<file path="config.mk">
export PLATFORM = ihp-sg13g2
export DESIGN_NAME = fpu_pipe_sequencer_flat
export DESIGN_NICKNAME = d
export VERILOG_FILES = /design/src/rtl/fpu_pipe_sequencer_if.sv /design/src/rtl/fpu_pipe_sequencer.sv /design/src/flat_wrapper.sv
export SDC_FILE = /design/constraint.sdc
export NUM_CORES = 1
export LEC_CHECK = 0
export ABC_AREA = 1
export BUFFER_PORTS_ARGS = -buffer_cell sg13g2_buf_2
export CORE_MARGIN = 20
export CORE_UTILIZATION = 30
export CTS_CLUSTER_DIAMETER = 80
export DETAILED_ROUTE_END_ITERATION = 6
export PLACE_DENSITY = 0.5
export RECOVER_POWER = 50
export SETUP_SLACK_MARGIN = 0.4
export SYNTH_ARGS = -nofsm -noshare
export SYNTH_HDL_FRONTEND = slang
export SYNTH_SLANG_ARGS = --single-unit
</file>
<file path="constraint.sdc">
create_clock -name sys_clk -period 2.7 [get_ports sys_clk]
set_clock_uncertainty 0.2 [all_clocks]
set_input_delay 0.135 -clock sys_clk [delete_from_list [all_inputs] [get_ports sys_clk]]
set_output_delay 0.135 -clock sys_clk [all_outputs]
set_load 0.05 [all_outputs]
</file>
<file path="src/rtl/fpu_pipe_sequencer_if.sv">
// Bundle of the core request/response handshakes and the fixed-latency unit link.
// The sequencer takes the slave side; the core+unit environment takes the master side.
interface fpu_pipe_sequencer_if #(
    parameter int TAG_W = 6
);
    logic             req_valid;
    logic             req_ready;
    logic [31:0]      req_x1;
    logic [31:0]      req_x2;
    logic [TAG_W-1:0] req_tag;
    logic             unit_valid;
    logic [31:0]      unit_x1;
    logic [31:0]      unit_x2;
    logic             unit_out_valid;
    logic [31:0]      unit_y;
    logic             rsp_valid;
    logic             rsp_ready;
    logic [31:0]      rsp_y;
    logic [TAG_W-1:0] rsp_tag;
    logic             busy;
    logic             err;

    modport master (
        output req_valid, req_x1, req_x2, req_tag, unit_out_valid, unit_y, rsp_ready,
        input  req_ready, unit_valid, unit_x1, unit_x2, rsp_valid, rsp_y, rsp_tag, busy, err
    );

    modport slave (
        input  req_valid, req_x1, req_x2, req_tag, unit_out_valid, unit_y, rsp_ready,
        output req_ready, unit_valid, unit_x1, unit_x2, rsp_valid, rsp_y, rsp_tag, busy, err
    );
endinterface

</file>
<file path="src/rtl/fpu_pipe_sequencer.sv">
// Issue sequencer for a non-stallable fixed-latency FPU unit: carries tags beside the
// unit pipeline and buffers results in a credit-protected FIFO for core writeback.
module fpu_pipe_sequencer #(
    parameter int LATENCY = 3,
    parameter int TAG_W   = 6,
    parameter int DEPTH   = 4
) (
    input  logic                  sys_clk,
    input  logic                  rstn,
    fpu_pipe_sequencer_if.slave   bus
);
    localparam int AW = $clog2(DEPTH);
    localparam int CW = AW + 1;

    logic [CW-1:0]      credit_reg, credit_next;
    logic [CW-1:0]      count_reg, count_next;
    logic [AW-1:0]      wr_ptr_reg, rd_ptr_reg;
    logic               err_reg;

    logic [LATENCY-1:0] tp_v_reg, tp_v_next;
    logic [TAG_W-1:0]   tp_tag_reg  [LATENCY];
    logic [TAG_W-1:0]   tp_tag_next [LATENCY];

    logic [TAG_W+31:0]  mem [DEPTH];

    logic ready, issue, push, pop, fifo_full, fifo_nonempty, write_en, tail_v;
    logic [TAG_W-1:0] tail_tag;

    // Credit covers both in-flight and buffered ops, so a result always has a slot.
    assign ready         = (credit_reg < CW'(DEPTH));
    assign issue         = bus.req_valid & ready;
    assign fifo_full     = (count_reg == CW'(DEPTH));
    assign fifo_nonempty = (count_reg != '0);
    assign push          = bus.unit_out_valid;
    assign pop           = fifo_nonempty & bus.rsp_ready;
    assign write_en      = push & (~fifo_full | pop);
    assign tail_v        = tp_v_reg[LATENCY-1];
    assign tail_tag      = tp_tag_reg[LATENCY-1];

    assign bus.req_ready  = ready;
    assign bus.unit_valid = issue;
    assign bus.unit_x1    = bus.req_x1;
    assign bus.unit_x2    = bus.req_x2;
    assign bus.rsp_valid  = fifo_nonempty;
    assign {bus.rsp_tag, bus.rsp_y} = mem[rd_ptr_reg];
    assign bus.busy       = (credit_reg != '0);
    assign bus.err        = err_reg;

    genvar gi;
    generate
        for (gi = 0; gi < LATENCY; gi++) begin : g_stage
            if (gi == 0) begin : g_head
                assign tp_v_next[gi]   = issue;
                assign tp_tag_next[gi] = bus.req_tag;
            end else begin : g_body
                assign tp_v_next[gi]   = tp_v_reg[gi-1];
                assign tp_tag_next[gi] = tp_tag_reg[gi-1];
            end
        end
    endgenerate

    always_comb begin
        credit_next = credit_reg;
        if (issue && !pop)
            credit_next = credit_reg + 1'b1;
        else if (pop && !issue)
            credit_next = credit_reg - 1'b1;
    end

    always_comb begin
        count_next = count_reg;
        if (write_en && !pop)
            count_next = count_reg + 1'b1;
        else if (pop && !write_en)
            count_next = count_reg - 1'b1;
    end

    always_ff @(posedge sys_clk) begin
        if (!rstn) begin
            tp_v_reg <= '0;
        end else begin
            tp_v_reg <= tp_v_next;
        end
        tp_tag_reg <= tp_tag_next;
    end

    // Result storage is never reset; only the pointers and count define its contents.
    always_ff @(posedge sys_clk) begin
        if (write_en)
            mem[wr_ptr_reg] <= {tail_tag, bus.unit_y};
    end

    always_ff @(posedge sys_clk) begin
        if (!rstn) begin
            credit_reg <= '0;
            count_reg  <= '0;
            wr_ptr_reg <= '0;
            rd_ptr_reg <= '0;
            err_reg    <= 1'b0;
        end else begin
            credit_reg <= credit_next;
            count_reg  <= count_next;
            if (write_en)
                wr_ptr_reg <= wr_ptr_reg + 1'b1;
            if (pop)
                rd_ptr_reg <= rd_ptr_reg + 1'b1;
            if ((push != tail_v) || (push && fifo_full && !pop))
                err_reg <= 1'b1;
        end
    end
endmodule

</file>
<file path="src/flat_wrapper.sv">
// flat-port wrapper written by rule: the top's interface ports become plain ports
module fpu_pipe_sequencer_flat 
#(
    parameter int LATENCY = 3,
    parameter int TAG_W   = 6,
    parameter int DEPTH   = 4
)
  (sys_clk, rstn, bus_req_valid, bus_req_x1, bus_req_x2, bus_req_tag, bus_unit_out_valid, bus_unit_y, bus_rsp_ready, bus_req_ready, bus_unit_valid, bus_unit_x1, bus_unit_x2, bus_rsp_valid, bus_rsp_y, bus_rsp_tag, bus_busy, bus_err);
  fpu_pipe_sequencer_if #(.TAG_W(TAG_W)) bus_i ();
  input  logic sys_clk;
  input  logic rstn;
  input wire logic [$bits(bus_i.req_valid)-1:0] bus_req_valid;
  input wire logic [$bits(bus_i.req_x1)-1:0] bus_req_x1;
  input wire logic [$bits(bus_i.req_x2)-1:0] bus_req_x2;
  input wire logic [$bits(bus_i.req_tag)-1:0] bus_req_tag;
  input wire logic [$bits(bus_i.unit_out_valid)-1:0] bus_unit_out_valid;
  input wire logic [$bits(bus_i.unit_y)-1:0] bus_unit_y;
  input wire logic [$bits(bus_i.rsp_ready)-1:0] bus_rsp_ready;
  output wire logic [$bits(bus_i.req_ready)-1:0] bus_req_ready;
  output wire logic [$bits(bus_i.unit_valid)-1:0] bus_unit_valid;
  output wire logic [$bits(bus_i.unit_x1)-1:0] bus_unit_x1;
  output wire logic [$bits(bus_i.unit_x2)-1:0] bus_unit_x2;
  output wire logic [$bits(bus_i.rsp_valid)-1:0] bus_rsp_valid;
  output wire logic [$bits(bus_i.rsp_y)-1:0] bus_rsp_y;
  output wire logic [$bits(bus_i.rsp_tag)-1:0] bus_rsp_tag;
  output wire logic [$bits(bus_i.busy)-1:0] bus_busy;
  output wire logic [$bits(bus_i.err)-1:0] bus_err;
  assign bus_i.req_valid = bus_req_valid;
  assign bus_i.req_x1 = bus_req_x1;
  assign bus_i.req_x2 = bus_req_x2;
  assign bus_i.req_tag = bus_req_tag;
  assign bus_i.unit_out_valid = bus_unit_out_valid;
  assign bus_i.unit_y = bus_unit_y;
  assign bus_i.rsp_ready = bus_rsp_ready;
  assign bus_req_ready = bus_i.req_ready;
  assign bus_unit_valid = bus_i.unit_valid;
  assign bus_unit_x1 = bus_i.unit_x1;
  assign bus_unit_x2 = bus_i.unit_x2;
  assign bus_rsp_valid = bus_i.rsp_valid;
  assign bus_rsp_y = bus_i.rsp_y;
  assign bus_rsp_tag = bus_i.rsp_tag;
  assign bus_busy = bus_i.busy;
  assign bus_err = bus_i.err;
  fpu_pipe_sequencer #(.LATENCY(LATENCY), .TAG_W(TAG_W), .DEPTH(DEPTH)) u_core (.sys_clk(sys_clk), .rstn(rstn), .bus(bus_i));
endmodule
</file>
Yosys cells after proc, flatten, opt, wreduce, memory -nomap -nowiden. Memory sizes are Yosys's and may differ from the RTL's. A register that Yosys moved wholly into a read port is not among the register bits. Cells that the tools add are included.

Flip-flop bits (word level): 32. Bits in writable memories: 152. Input bits: 107. Output and inout port bits: 107. Logic and storage cells: 46. Memories kept: 1.

Add/subtract/negate cells: 6. Order comparisons: 1. Equal/unequal tests: 2. Muxes and demuxes: 8. Bitwise operators: 5. Reductions and logical operators: 14.

Memories: u_core.mem (depth 4, width 38, rd ports 1, clocked after Yosys merged registers in 1, write ports 1, RTL line fpu_pipe_sequencer.sv:24) `logic [TAG_W+31:0] mem [DEPTH];`.

Operators with widths (count): $mux W3 (4); $add A3 B1 Y3 const B (2); $logic_and A1 B1 Y1 (6); $reduce_bool A3 Y1 (2); $sub A3 B1 Y3 const B (2); $add A2 B1 Y2 const B (2); $mux W2 (2); $reduce_bool A2 Y1 (2); $and A1 B1 Y1 (3); $eq A3 B3 Y1 const B (1); $logic_not A1 Y1 (3); $lt A3 B3 Y1 const B (1); $mux W1 (2); $logic_or A1 B1 Y1 (1); $ne A1 B1 Y1 (1); $not A1 Y1 (1); $or A1 B1 Y1 (1).

Longest topological paths before layout. Gate-level depths: netlist (run 1).

Word-level depth: 8. Depth in mapped cells: 10. Mapped depth without buffers: 10.

Worst setup path after synthesis (run 1). OpenSTA, ideal clock, no wires.

Kind: register to register. Start: register u_core.count_reg[0]. End: register u_core.credit_reg[2]. Data arrival time: 0.972 ns. Required time: 2.382 ns. Path slack: 1.410 ns. Stages on the path, launching flop included: 9. Buffers on the path: 0. Cells stage by stage: dfrbpq_1 > nor2_2 > nand2_2 > nand2_2 > xor2_1 > inv_2 > nor2b_1 > nor2b_1 > nor2b_1.

Word-level cells in the longest chain between the ends: 5. Elaborated cells between the ends (all ways): 7.

RTL lines: start, declared (RTL line fpu_pipe_sequencer.sv:16) `logic [CW-1:0] count_reg, count_next;`; start signal, assigned (RTL line fpu_pipe_sequencer.sv:102) `count_reg <= count_next;`; $reduce_bool A3 Y1 (*) (RTL line fpu_pipe_sequencer.sv:33) `assign fifo_nonempty = (count_reg != '0);`; via bus_rsp_valid (RTL line flat_wrapper.sv:23) `output wire logic [$bits(bus_i.rsp_valid)-1:0] bus_rsp_valid;`; $and A1 B1 Y1 (*) (RTL line fpu_pipe_sequencer.sv:35) `assign pop = fifo_nonempty & bus.rsp_ready;`; $logic_not A1 Y1 (RTL line fpu_pipe_sequencer.sv:64) `if (issue && !pop)`; $logic_and A1 B1 Y1 (RTL line fpu_pipe_sequencer.sv:64); $mux W3 or $reduce_bool A2 Y1 (tied branches); end signal, assigned (RTL line fpu_pipe_sequencer.sv:101) `credit_reg <= credit_next;`; end, declared (RTL line fpu_pipe_sequencer.sv:15) `logic [CW-1:0] credit_reg, credit_next;`.

Mark *: on every way through the listed nets, which the timed path passes. The rest lies on a longest branch. A chain may end at the register's enable or synchronous reset.

==> results of run 1 <==
layout by cell type, fill, tap and decap left out:
master,count
nand2_1,246
a22oi_1,38
xor2_1,1
dfrbpq_1,186
nor2_1,10
o21ai_1,156
dlygate4sd3_1,58
inv_4,1
nand3b_1,1
buf_8,33
buf_1,92
nor2_2,1
nand3_1,3
a21oi_1,85
xnor2_1,2
nor3_1,7
inv_1,63
nor2b_1,7
buf_16,16
nand2b_1,1
inv_2,2
buf_2,80
tiehi,186
worst max-delay path, cell delays in order (launching register included):
cell and delay, ns:
dfrbpq_1 0.22, inv_1 0.16, buf_2 0.20, buf_1 0.20, buf_1 0.20, nand2_1 0.08, a22oi_1 0.10, buf_2 0.17
power by group through the flow:
stage	registers [uW]	clock network (uW)	logic [uW]
after CTS	4900	2680	1570
after global placement	4930	0	1500
after detailed placement	4930	0	1510
after global routing	4950	2800	1730
final	4890	2630	1530
after floorplan	4850	0	1250
layout make-up:
cell class                 count  area [um2]
clock buffer                  49        1500
clock inverter                 6        32.7
sequential                   186        9110
inverter                      60         336
tie                          186        1350
fill                        3248       31400
multi-input combinational    558        4690
timing repair buffer         230        2340
cells by family (layout without fill, tap and decap cells):
kind of cell           Yosys count  count (layout)  synth area share
AO/OA/AOI/OAI                  279             279             0.167
AND/OR/NAND/NOR                276             276             0.133
flip-flops                     186             186             0.586
buffers and inverters          186             345             0.110
XOR/XNOR                         3               3           0.00280
other                            1             186          0.000467
stage by stage:
| stage | util | power, uW | cell area, um2 | setup slack, ns | std cells |
|---|---|---|---|---|---|
| final | 0.382 | 9050 | 19400 | 0.678 | 1275 |
| after global routing | 0.382 | 9480 | 19400 | 0.470 | 1275 |
| after CTS | 0.382 | 9150 | 19400 | 0.616 | 1273 |
| after detailed placement | 0.334 | 6440 | 16900 | 1.02 | 1162 |
| after global placement | 0.334 | 6420 | 16900 | 1.03 | 1162 |
| after floorplan | - | 6090 | 16900 | 1.41 | 1116 |
final timing paths:
kind | from | to | slack (ns) | cells past startpoint
min | u_core.tp_tag_next[2] | u_core.tail_tag[2] | -0.003 | 0
max | register | bus_rsp_y[9] | 0.68 | 7
max reg2reg | u_core.count_reg[0] | u_core.mem[3][24] | 0.74 | 9
min reg2reg | u_core.tp_tag_next[2] | u_core.tail_tag[2] | -0.003 | 0
layer usage:
metal,track usage,part of all wire
Metal5,0,0
Metal2,0.123,0.53
Metal4,0.00155,0.012
Metal3,0.0871,0.45
==> summary.md, run 1 <==
| Metric | Value |
|---|---|
| Cts repair resizes | `0` |
| Top-area cell type share of the netlist area | `0.586` |
| Register with the most flip-flops | `u_core.mem` |
| Clk sinks | `186` |
| Via count | `6556` |
| Final wirelength | `27900 um` |
| Die span in x | `268 um` |
| Register area share after synthesis | `0.586` |
| DRT antenna net count | `0` |
| CTS tree | `built` |
| Synth Area per Inst | `16.7 um2` |
| Sequential share of power | `0.540` |
| TNS Setup | `0 ns` |
| Antenna violations before repair | `0` |
| Peak VDD IR | `13.4 mV` |
| GPL Wtd Cong | `0.491` |
| Slew @ Worst Pin | `0.346 ns` |
| Violated checks | `hold timing, fanout limit` |
| Relative slew margins | `0.862` |
| Sw Ratio | `0.232` |
| N_taps | `0` |
| # diodes | `0` |
| Logic pwr share | `0.169` |
| Total die area | `71700 um2` |
| Post-synth top cells | `242 x nand2_1, 186 x dfrbpq_1, 156 x o21ai_1` |
| Synthesis Warnings | `1` |
| Number of remaining DRC errors | `0` |
| Max-fanout violation count | `1` |
| Critical path class | `reg2out` |
| Rows | `59` |
| Mapped Cells | `931` |
| Leak Pwr | `2.06 uW` |
| Max-Cap Viols | `0` |
| Vias/cell | `5.14` |
| Minimum clock period | `2.02 ns` |
| Routed WL per cell | `21.9 um` |
| Crit Path Max Fanout | `8` |
| F_max | `0.495 GHz` |
| Cell taking the most area after synthesis | `dfrbpq_1` |
| Seq cells post-synth | `186` |
| Core area | `50700 um2` |
| Startpoint Class | `register` |
| Most common cell in the synthesized netlist | `nand2_1` |
| Htree depth | `5` |
| Status | `finished with violations` |
| Total Nets Final | `1378` |
| Net switching power | `2100 uW` |
| Initial core utilization | `0.306` |
| WL Metal3 | `12700 um` |
| Hold slack final | `-0.00297 ns` |
| GR Overflow Total | `0` |
| WP data required | `2.37 ns` |
| Max reg flops | `152` |
| Area Overhead vs Synth | `24.5%` |
| Total CTS buffers | `49` |
| I/O Buffers | `85` |
| Data arrival time of the worst path | `1.69 ns` |
| Clock power frac | `0.291` |
| Tcrit/Tclk final | `0.749` |
| P_int | `6950 uW` |
| Main synth FF type | `dfrbpq_1` |
| Crit path capture type | `primary output` |
| Clk slew on worst S/H paths | `0.03 ns` |
| Root buffer cell | `buf_8` |
| First-pass GRT wire length | `44500 um` |
| Vias in the first global route | `7065` |
| Share of layout cells above drive strength 1 | `0.104` |
| IO Count | `214` |
| Slew Limit Fails | `0` |
| Metal2 WL | `14900 um` |
| Netlist Area Pre-Place | `15600 um2` |
| Min-Delay Path Class | `reg2reg` |
| DPL Wire Length | `20800 um` |
| Die height | `268 um` |
| Drt pass-1 iters | `4` |
| Max clock buf depth | `3` |
| Final Setup Violations | `0` |
| Post-CTS Setup Inserts | `0` |
| Yosys cell types | `24` |
| Final Hold Fails | `1` |
| Pwr Density | `467 nW/um2` |
| RSZ-0062 raised after global routing | `false` |
| Routed length on Metal4 | `326 um` |
| GRT Overall Usage | `0.0520` |
| Initial DRC count | `186` |
| Largest net degree at the start of global routing | `17` |
| Dominant cells by area after synthesis | `dfrbpq_1 59%, nand2_1 11%, o21ai_1 9.1%` |
| Cts hold-fix bufs | `56` |
| Clock Latency Late Sink | `0.37 ns` |
(Power assumes the default switching activity.)
==> run 2, diff against run 1 <==
--- a/config.mk
+++ b/config.mk
@@ -11,7 +11,7 @@
 export CORE_UTILIZATION = 30
 export CTS_CLUSTER_DIAMETER = 80
 export DETAILED_ROUTE_END_ITERATION = 6
-export PLACE_DENSITY = 0.5
+export PLACE_DENSITY = 0.52
 export RECOVER_POWER = 50
 export SETUP_SLACK_MARGIN = 0.4
 export SYNTH_ARGS = -nofsm -noshare
==> constraint.sdc (replaced) <==
create_clock -name sys_clk -period 1.7 [get_ports sys_clk]
set_clock_uncertainty 0.2 [all_clocks]
set_input_delay 0.085 -clock sys_clk [delete_from_list [all_inputs] [get_ports sys_clk]]
set_output_delay 0.085 -clock sys_clk [all_outputs]
set_load 0.05 [all_outputs]
==> run 2 against run 1 <==
Against the previous run: the run still ends with hold timing, fanout limit unresolved; via count rose by 7.2%; largest cell class unchanged; non-clock buffer count rose by 111; count of clock-buffer cells in the layout did not move; largest power group unchanged.
==> summary.md, run 2 (synthesis gave the netlist of run 1 again) <==
| Metric | Value |
|---|---|
| Status | `finished with violations` |
| Violated checks | `hold timing, fanout limit` |
| Max clock buf depth | `3` |
| Max-Cap Viols | `0` |
| Crit path capture | `bus_rsp_tag[5]` |
| Max-fanout violation count | `1` |
| Worst Reg-to-Reg Cells | `8` |
| Rows | `59` |
| Initial core utilization | `0.306` |
| Data arrival time of the worst path | `1.23 ns` |
| Reg area | `9120 um2` |
| Core area | `50700 um2` |
| Crit Path Max Fanout | `7` |
| Reg2reg setup slack | `0.20 ns` |
| Slowest cell on crit path | `dfrbpq_2` |
| Share of layout cells above drive strength 1 | `0.230` |
| Max reg flops | `152` |
| Via count | `7028` |
| Die height | `268 um` |
| DRT antenna net count | `0` |
| Routed length on Metal4 | `207 um` |
| Total design power | `16000 uW` |
| RSZ-0062 raised after global routing | `true` |
| GRT Overall Usage | `0.0602` |
| # diodes | `0` |
| Most frequent cells in the layout | `188 x nand2_1, 186 x tiehi, 181 x dfrbpq_1` |
| WL Metal3 | `15200 um` |
| Leak Pwr | `1.91 uW` |
| Total CTS buffers | `49` |
| Final Hold Fails | `1` |
| Delay-heaviest family, CP | `buffers and inverters` |
| Commonest non-fill, non-tap cell in the layout | `nand2_1` |
| Min-Delay Path Class | `reg2reg` |
| Slowest Stage Delay on Critical Path | `0.20 ns` |
| Placed cell count | `1177` |
| Metal2 WL | `18100 um` |
| CTS tree | `built` |
| Number of remaining DRC errors | `0` |
| Clk slew on worst S/H paths | `0.03 ns` |
| Drt pass-1 iters | `4` |
| Total Nets Final | `1489` |
| DPL Wire Length | `21600 um` |
| Register with the most flip-flops | `u_core.mem` |
| Filler Cells Inserted | `2910` |
| Vias/cell | `5.07` |
| Root buffer cell | `buf_8` |
| Clock Latency Late Sink | `0.37 ns` |
| Multi-input gate area | `5080 um2` |
| IO Count | `214` |
| Die span in x | `268 um` |
| Number of standard cells in the final layout excluding fillers | `1386` |
| Startpoint Class | `register` |
| Critical path class | `reg2out` |
| Final wirelength | `33500 um` |
| Final worst slack | `0.188 ns` |
| Tcrit/Tclk final | `0.889` |
| Largest net degree at the start of global routing | `17` |
| Worst path bufs/invs | `5` |
| I/O Buffers | `85` |
| Slew @ Worst Pin | `0.252 ns` |
| Peak VDD IR | `39.5 mV` |
| Final Setup Violations | `0` |
| N_taps | `0` |
| Crit path capture type | `primary output` |
| Crit path cell chain | `buf_8 > inv_16 > buf_16 > buf_16 > nand2_2 > a22oi_1 > buf_8` |
| WP data required | `1.41 ns` |
| Htree depth | `5` |
| Initial DRC count | `240` |
| Clk sinks | `186` |
| Slew Limit Fails | `0` |
| Routed WL per cell | `24.2 um` |
| Vias in the first global route | `7509` |
| TNS Setup | `0 ns` |
| GPL Wtd Cong | `0.488` |
| Antenna violations before repair | `0` |
| GR Overflow Total | `0` |
| Hold Crit Depth | `0` |
| Reg2reg start | `u_core.count_reg[0]` |
| Relative slew margins | `0.900` |
| Hold slack final | `-0.00405 ns` |
| Cell depth of the worst setup path | `7` |
| First-pass GRT wire length | `50400 um` |
| Area Overhead vs Synth | `53.8%` |
| F_max | `0.661 GHz` |
| Dpl ws | `0.215 ns` |
| Pwr Density | `670 nW/um2` |
| Total die area | `71700 um2` |
| FF-to-FF End | `u_core.mem[3][12]` |
| Minimum clock period | `1.51 ns` |
## run 2: cell types whose count changed in the layout (fill, tap and decap cells not counted), sizes merged
cell,change
buf,+45
dlygate4sd3,+66
## run 2: layout make-up
cell class                 count  share of cell area
sequential                   186               0.381
timing repair buffer         341               0.270
multi-input combinational    558               0.212
clock buffer                  49              0.0629
tie                          186              0.0564
inverter                      60              0.0154
clock inverter                 6             0.00137
## run 2: repair_timing
action | in CTS | in global routing
resized for setup | 246 | 180
endpoints found under the hold margin | 226 | 0
endpoints found under the setup margin | 183 | 171
pin swaps | 36 | 50
hold buffers | 124 | 0
setup buffers | 17 | 13
## run 2: worst min path at each step
stage / from / to
2_1_floorplan: bus_req_tag[4] / u_core.tp_tag_next[10]
3_3_place_gp: bus_req_x1[10] / bus_unit_x1[10]
3_5_place_dp: bus_req_x1[10] / bus_unit_x1[10]
4_1_cts: u_core.tp_tag_next[6] / u_core.tp_tag_next[0]
5_1_grt: u_core.tp_tag_next[6] / u_core.tp_tag_next[0]
6_report: u_core.tp_tag_next[6] / u_core.tp_tag_next[0]
## run 2: power by group
group          internal [uW]  switching (uW)  total [uW]
registers               7400             443        7840
logic                   1980            1990        3960
clock network           2800            1400        4210
## run 2: metrics by stage
stage,area (um2),util
after floorplan,16900,-
after CTS,22500,0.444
final,23900,0.471
after global routing,23900,0.471
after global placement,17100,0.338
after detailed placement,17100,0.338
## run 2: per-layer routing
| metal | share of wire | track usage |
|---|---|---|
| Metal5 | 0 | 0 |
| Metal4 | 0.0062 | 0 |
| Metal3 | 0.45 | 0.102 |
| Metal2 | 0.54 | 0.143 |
==> run 3, diff against run 2 <==
--- a/config.mk
+++ b/config.mk
@@ -7,11 +7,13 @@
 export LEC_CHECK = 0
 export ABC_AREA = 1
 export BUFFER_PORTS_ARGS = -buffer_cell sg13g2_buf_2
+export CELL_PAD_IN_SITES_DETAIL_PLACEMENT = 0
+export CELL_PAD_IN_SITES_GLOBAL_PLACEMENT = 2
 export CORE_MARGIN = 20
 export CORE_UTILIZATION = 30
 export CTS_CLUSTER_DIAMETER = 80
 export DETAILED_ROUTE_END_ITERATION = 6
-export PLACE_DENSITY = 0.52
+export PLACE_DENSITY = 0.79
 export RECOVER_POWER = 50
 export SETUP_SLACK_MARGIN = 0.4
 export SYNTH_ARGS = -nofsm -noshare
==> run 3 against run 2 <==
Against the previous run: the run still ends with hold timing, fanout limit unresolved; fmax shrank 1.5%; register-to-register slack about the same; non-clock buffer count is 12 higher.
==> summary.md, run 3 (synthesis gave the netlist of run 1 again) <==
| Metric | Value |
|---|---|
| Register with the most flip-flops | `u_core.mem` |
| Net switching power | `3760 uW` |
| Die span in x | `268 um` |
| Die height | `268 um` |
| WL Metal3 | `15100 um` |
| Violated checks | `hold timing, fanout limit` |
| Max-fanout violation count | `1` |
| Slew @ Worst Pin | `0.246 ns` |
| Tcrit/Tclk final | `0.902` |
| Commonest non-fill, non-tap cell in the layout | `nand2_1` |
| Initial core utilization | `0.306` |
| GRT Overall Usage | `0.0597` |
| Crit Path Max Fanout | `8` |
| Rows | `59` |
| Min-Delay Path Class | `reg2reg` |
| P_int | `12000 uW` |
| Hold Crit Depth | `0` |
| Drt pass-1 iters | `4` |
| Antenna violations before repair | `0` |
| Clk sinks | `186` |
| Initial DRC count | `254` |
| Routed length on Metal4 | `274 um` |
| Startpoint Class | `register` |
| Critical path class | `reg2out` |
| Sw Ratio | `0.239` |
| Crit path capture type | `primary output` |
| Vias in the first global route | `7525` |
| Max reg flops | `152` |
| # diodes | `0` |
| Slew Limit Fails | `0` |
| Share of layout cells above drive strength 1 | `0.207` |
| Hold slack final | `-0.00213 ns` |
| Minimum clock period | `1.53 ns` |
| Sequential share of power | `0.497` |
| Peak VDD IR | `13.7 mV` |
| Total CTS buffers | `49` |
| Leak Pwr | `1.93 uW` |
| Total die area | `71700 um2` |
| Clock power frac | `0.266` |
| Reg2reg start | `u_core.count_reg[1]` |
| Root buffer cell | `buf_8` |
| RSZ-0062 raised after global routing | `true` |
| CTS tree | `built` |
| N_taps | `0` |
| Pwr Density | `682 nW/um2` |
| Largest net degree at the start of global routing | `17` |
| Hold_sp | `u_core.tp_tag_next[4]` |
| Final Hold Fails | `1` |
| Reg2reg setup slack | `0.21 ns` |
| Core area | `50700 um2` |
| Via count | `7045` |
| IO Count | `214` |
| Data arrival time of the worst path | `1.25 ns` |
| Relative slew margins | `0.902` |
| Final wirelength | `33000 um` |
| GPL Wtd Cong | `0.489` |
| TNS Setup | `0 ns` |
| Metal2 WL | `17600 um` |
| GR Overflow Total | `0` |
| Vias/cell | `5.04` |
| First-pass GRT wire length | `50400 um` |
| Total Nets Final | `1501` |
| Filler Cells Inserted | `2980` |
| Final Setup Violations | `0` |
| Number of remaining DRC errors | `0` |
| Area Overhead vs Synth | `48.3%` |
| DRT antenna net count | `0` |
| Logic pwr share | `0.236` |
| Htree depth | `5` |
| Most frequent cells in the layout | `196 x nand2_1, 186 x tiehi, 183 x dfrbpq_1` |
| Status | `finished with violations` |
| Hold path endpoint | `u_core.tail_tag[4]` |
| Clock Latency Late Sink | `0.37 ns` |
| Reg area | `9120 um2` |
| I/O Buffers | `85` |
| F_max | `0.652 GHz` |
| FF-to-FF End | `u_core.mem[3][16]` |
| Max-Cap Viols | `0` |
| Clk slew on worst S/H paths | `0.03 ns` |
| WP data required | `1.41 ns` |
| Worst Reg-to-Reg Cells | `8` |
| Max clock buf depth | `3` |
| DPL Wire Length | `21300 um` |
| Multi-input gate area | `4970 um2` |
| Routed WL per cell | `23.6 um` |
## run 3: cell count changes in the layout (fill, tap and decap cells not counted), sizes merged
cell  previous run  this run
buf            266       278
## run 3: layout make-up
cell class                      instances  share of cell area
Tie cell                              186              0.0585
Clock buffer                           49              0.0652
Multi-Input combinational cell        558               0.215
Clock inverter                          6             0.00142
Inverter                               60              0.0154
Timing Repair Buffer                  353               0.249
Sequential cell                       186               0.395
## run 3: worst max-delay path, cell delays in order, from the launching register on
cell and delay (ns):
dfrbpq_2 0.26, buf_8 0.13, buf_16 0.08, buf_16 0.07
a21oi_1 0.05, a22oi_1 0.15, buf_8 0.14
## run 3: timing repair
action                     CTS  global route
setup endpoints to repair  176           181
pin swaps                   39            37
hold buffers               124             0
setup buffers               13            24
gates resized for setup    243           112
hold endpoints to repair   225             0
## run 3: layer usage
metal	share of wire	vias up	global-route usage
Metal2	0.53	3093	0.140
Metal4	0.0083	0	0
Metal3	0.46	49	0.102
Metal5	0	-	0
Metal1	-	3903	-
## run 3: stage by stage
stage | util | power [uW] | cells | worst slack (ns) | instance area, um2
after floorplan | - | 9680 | 1116 | 0.410 | 16900
after global placement | 0.338 | 10200 | 1181 | 0.225 | 17200
after detailed placement | 0.338 | 10300 | 1182 | 0.194 | 17200
after CTS | 0.440 | 15700 | 1374 | 0.132 | 22300
after global routing | 0.455 | 16400 | 1398 | 0.0348 | 23100
final | 0.455 | 15700 | 1398 | 0.166 | 23100
## run 3: worst max-delay path by stage
| stage | start | endpoint | slack [ns] | cells after the start |
|---|---|---|---|---|
| 4_1_cts | register | bus_rsp_y[28] | 0.13 | 6 |
| 2_1_floorplan | u_core.count_reg[0] | u_core.credit_reg[2] | 0.41 | 8 |
| 3_5_place_dp | u_core.count_reg[0] | u_core.mem[3][8] | 0.19 | 9 |
| 3_3_place_gp | u_core.count_reg[0] | u_core.mem[2][33] | 0.23 | 9 |
| 5_1_grt | u_core.count_reg[0] | u_core.mem[3][20] | 0.03 | 8 |
| 6_report | register | bus_rsp_y[28] | 0.17 | 6 |
## run 3: power groups by stage
stage	clock network, uW	registers (uW)	logic (uW)
after floorplan	0	7700	1980
after global placement	0	7820	2420
after detailed placement	0	7830	2450
after CTS	4260	7820	3620
after global routing	4460	7920	4050
final	4190	7830	3720
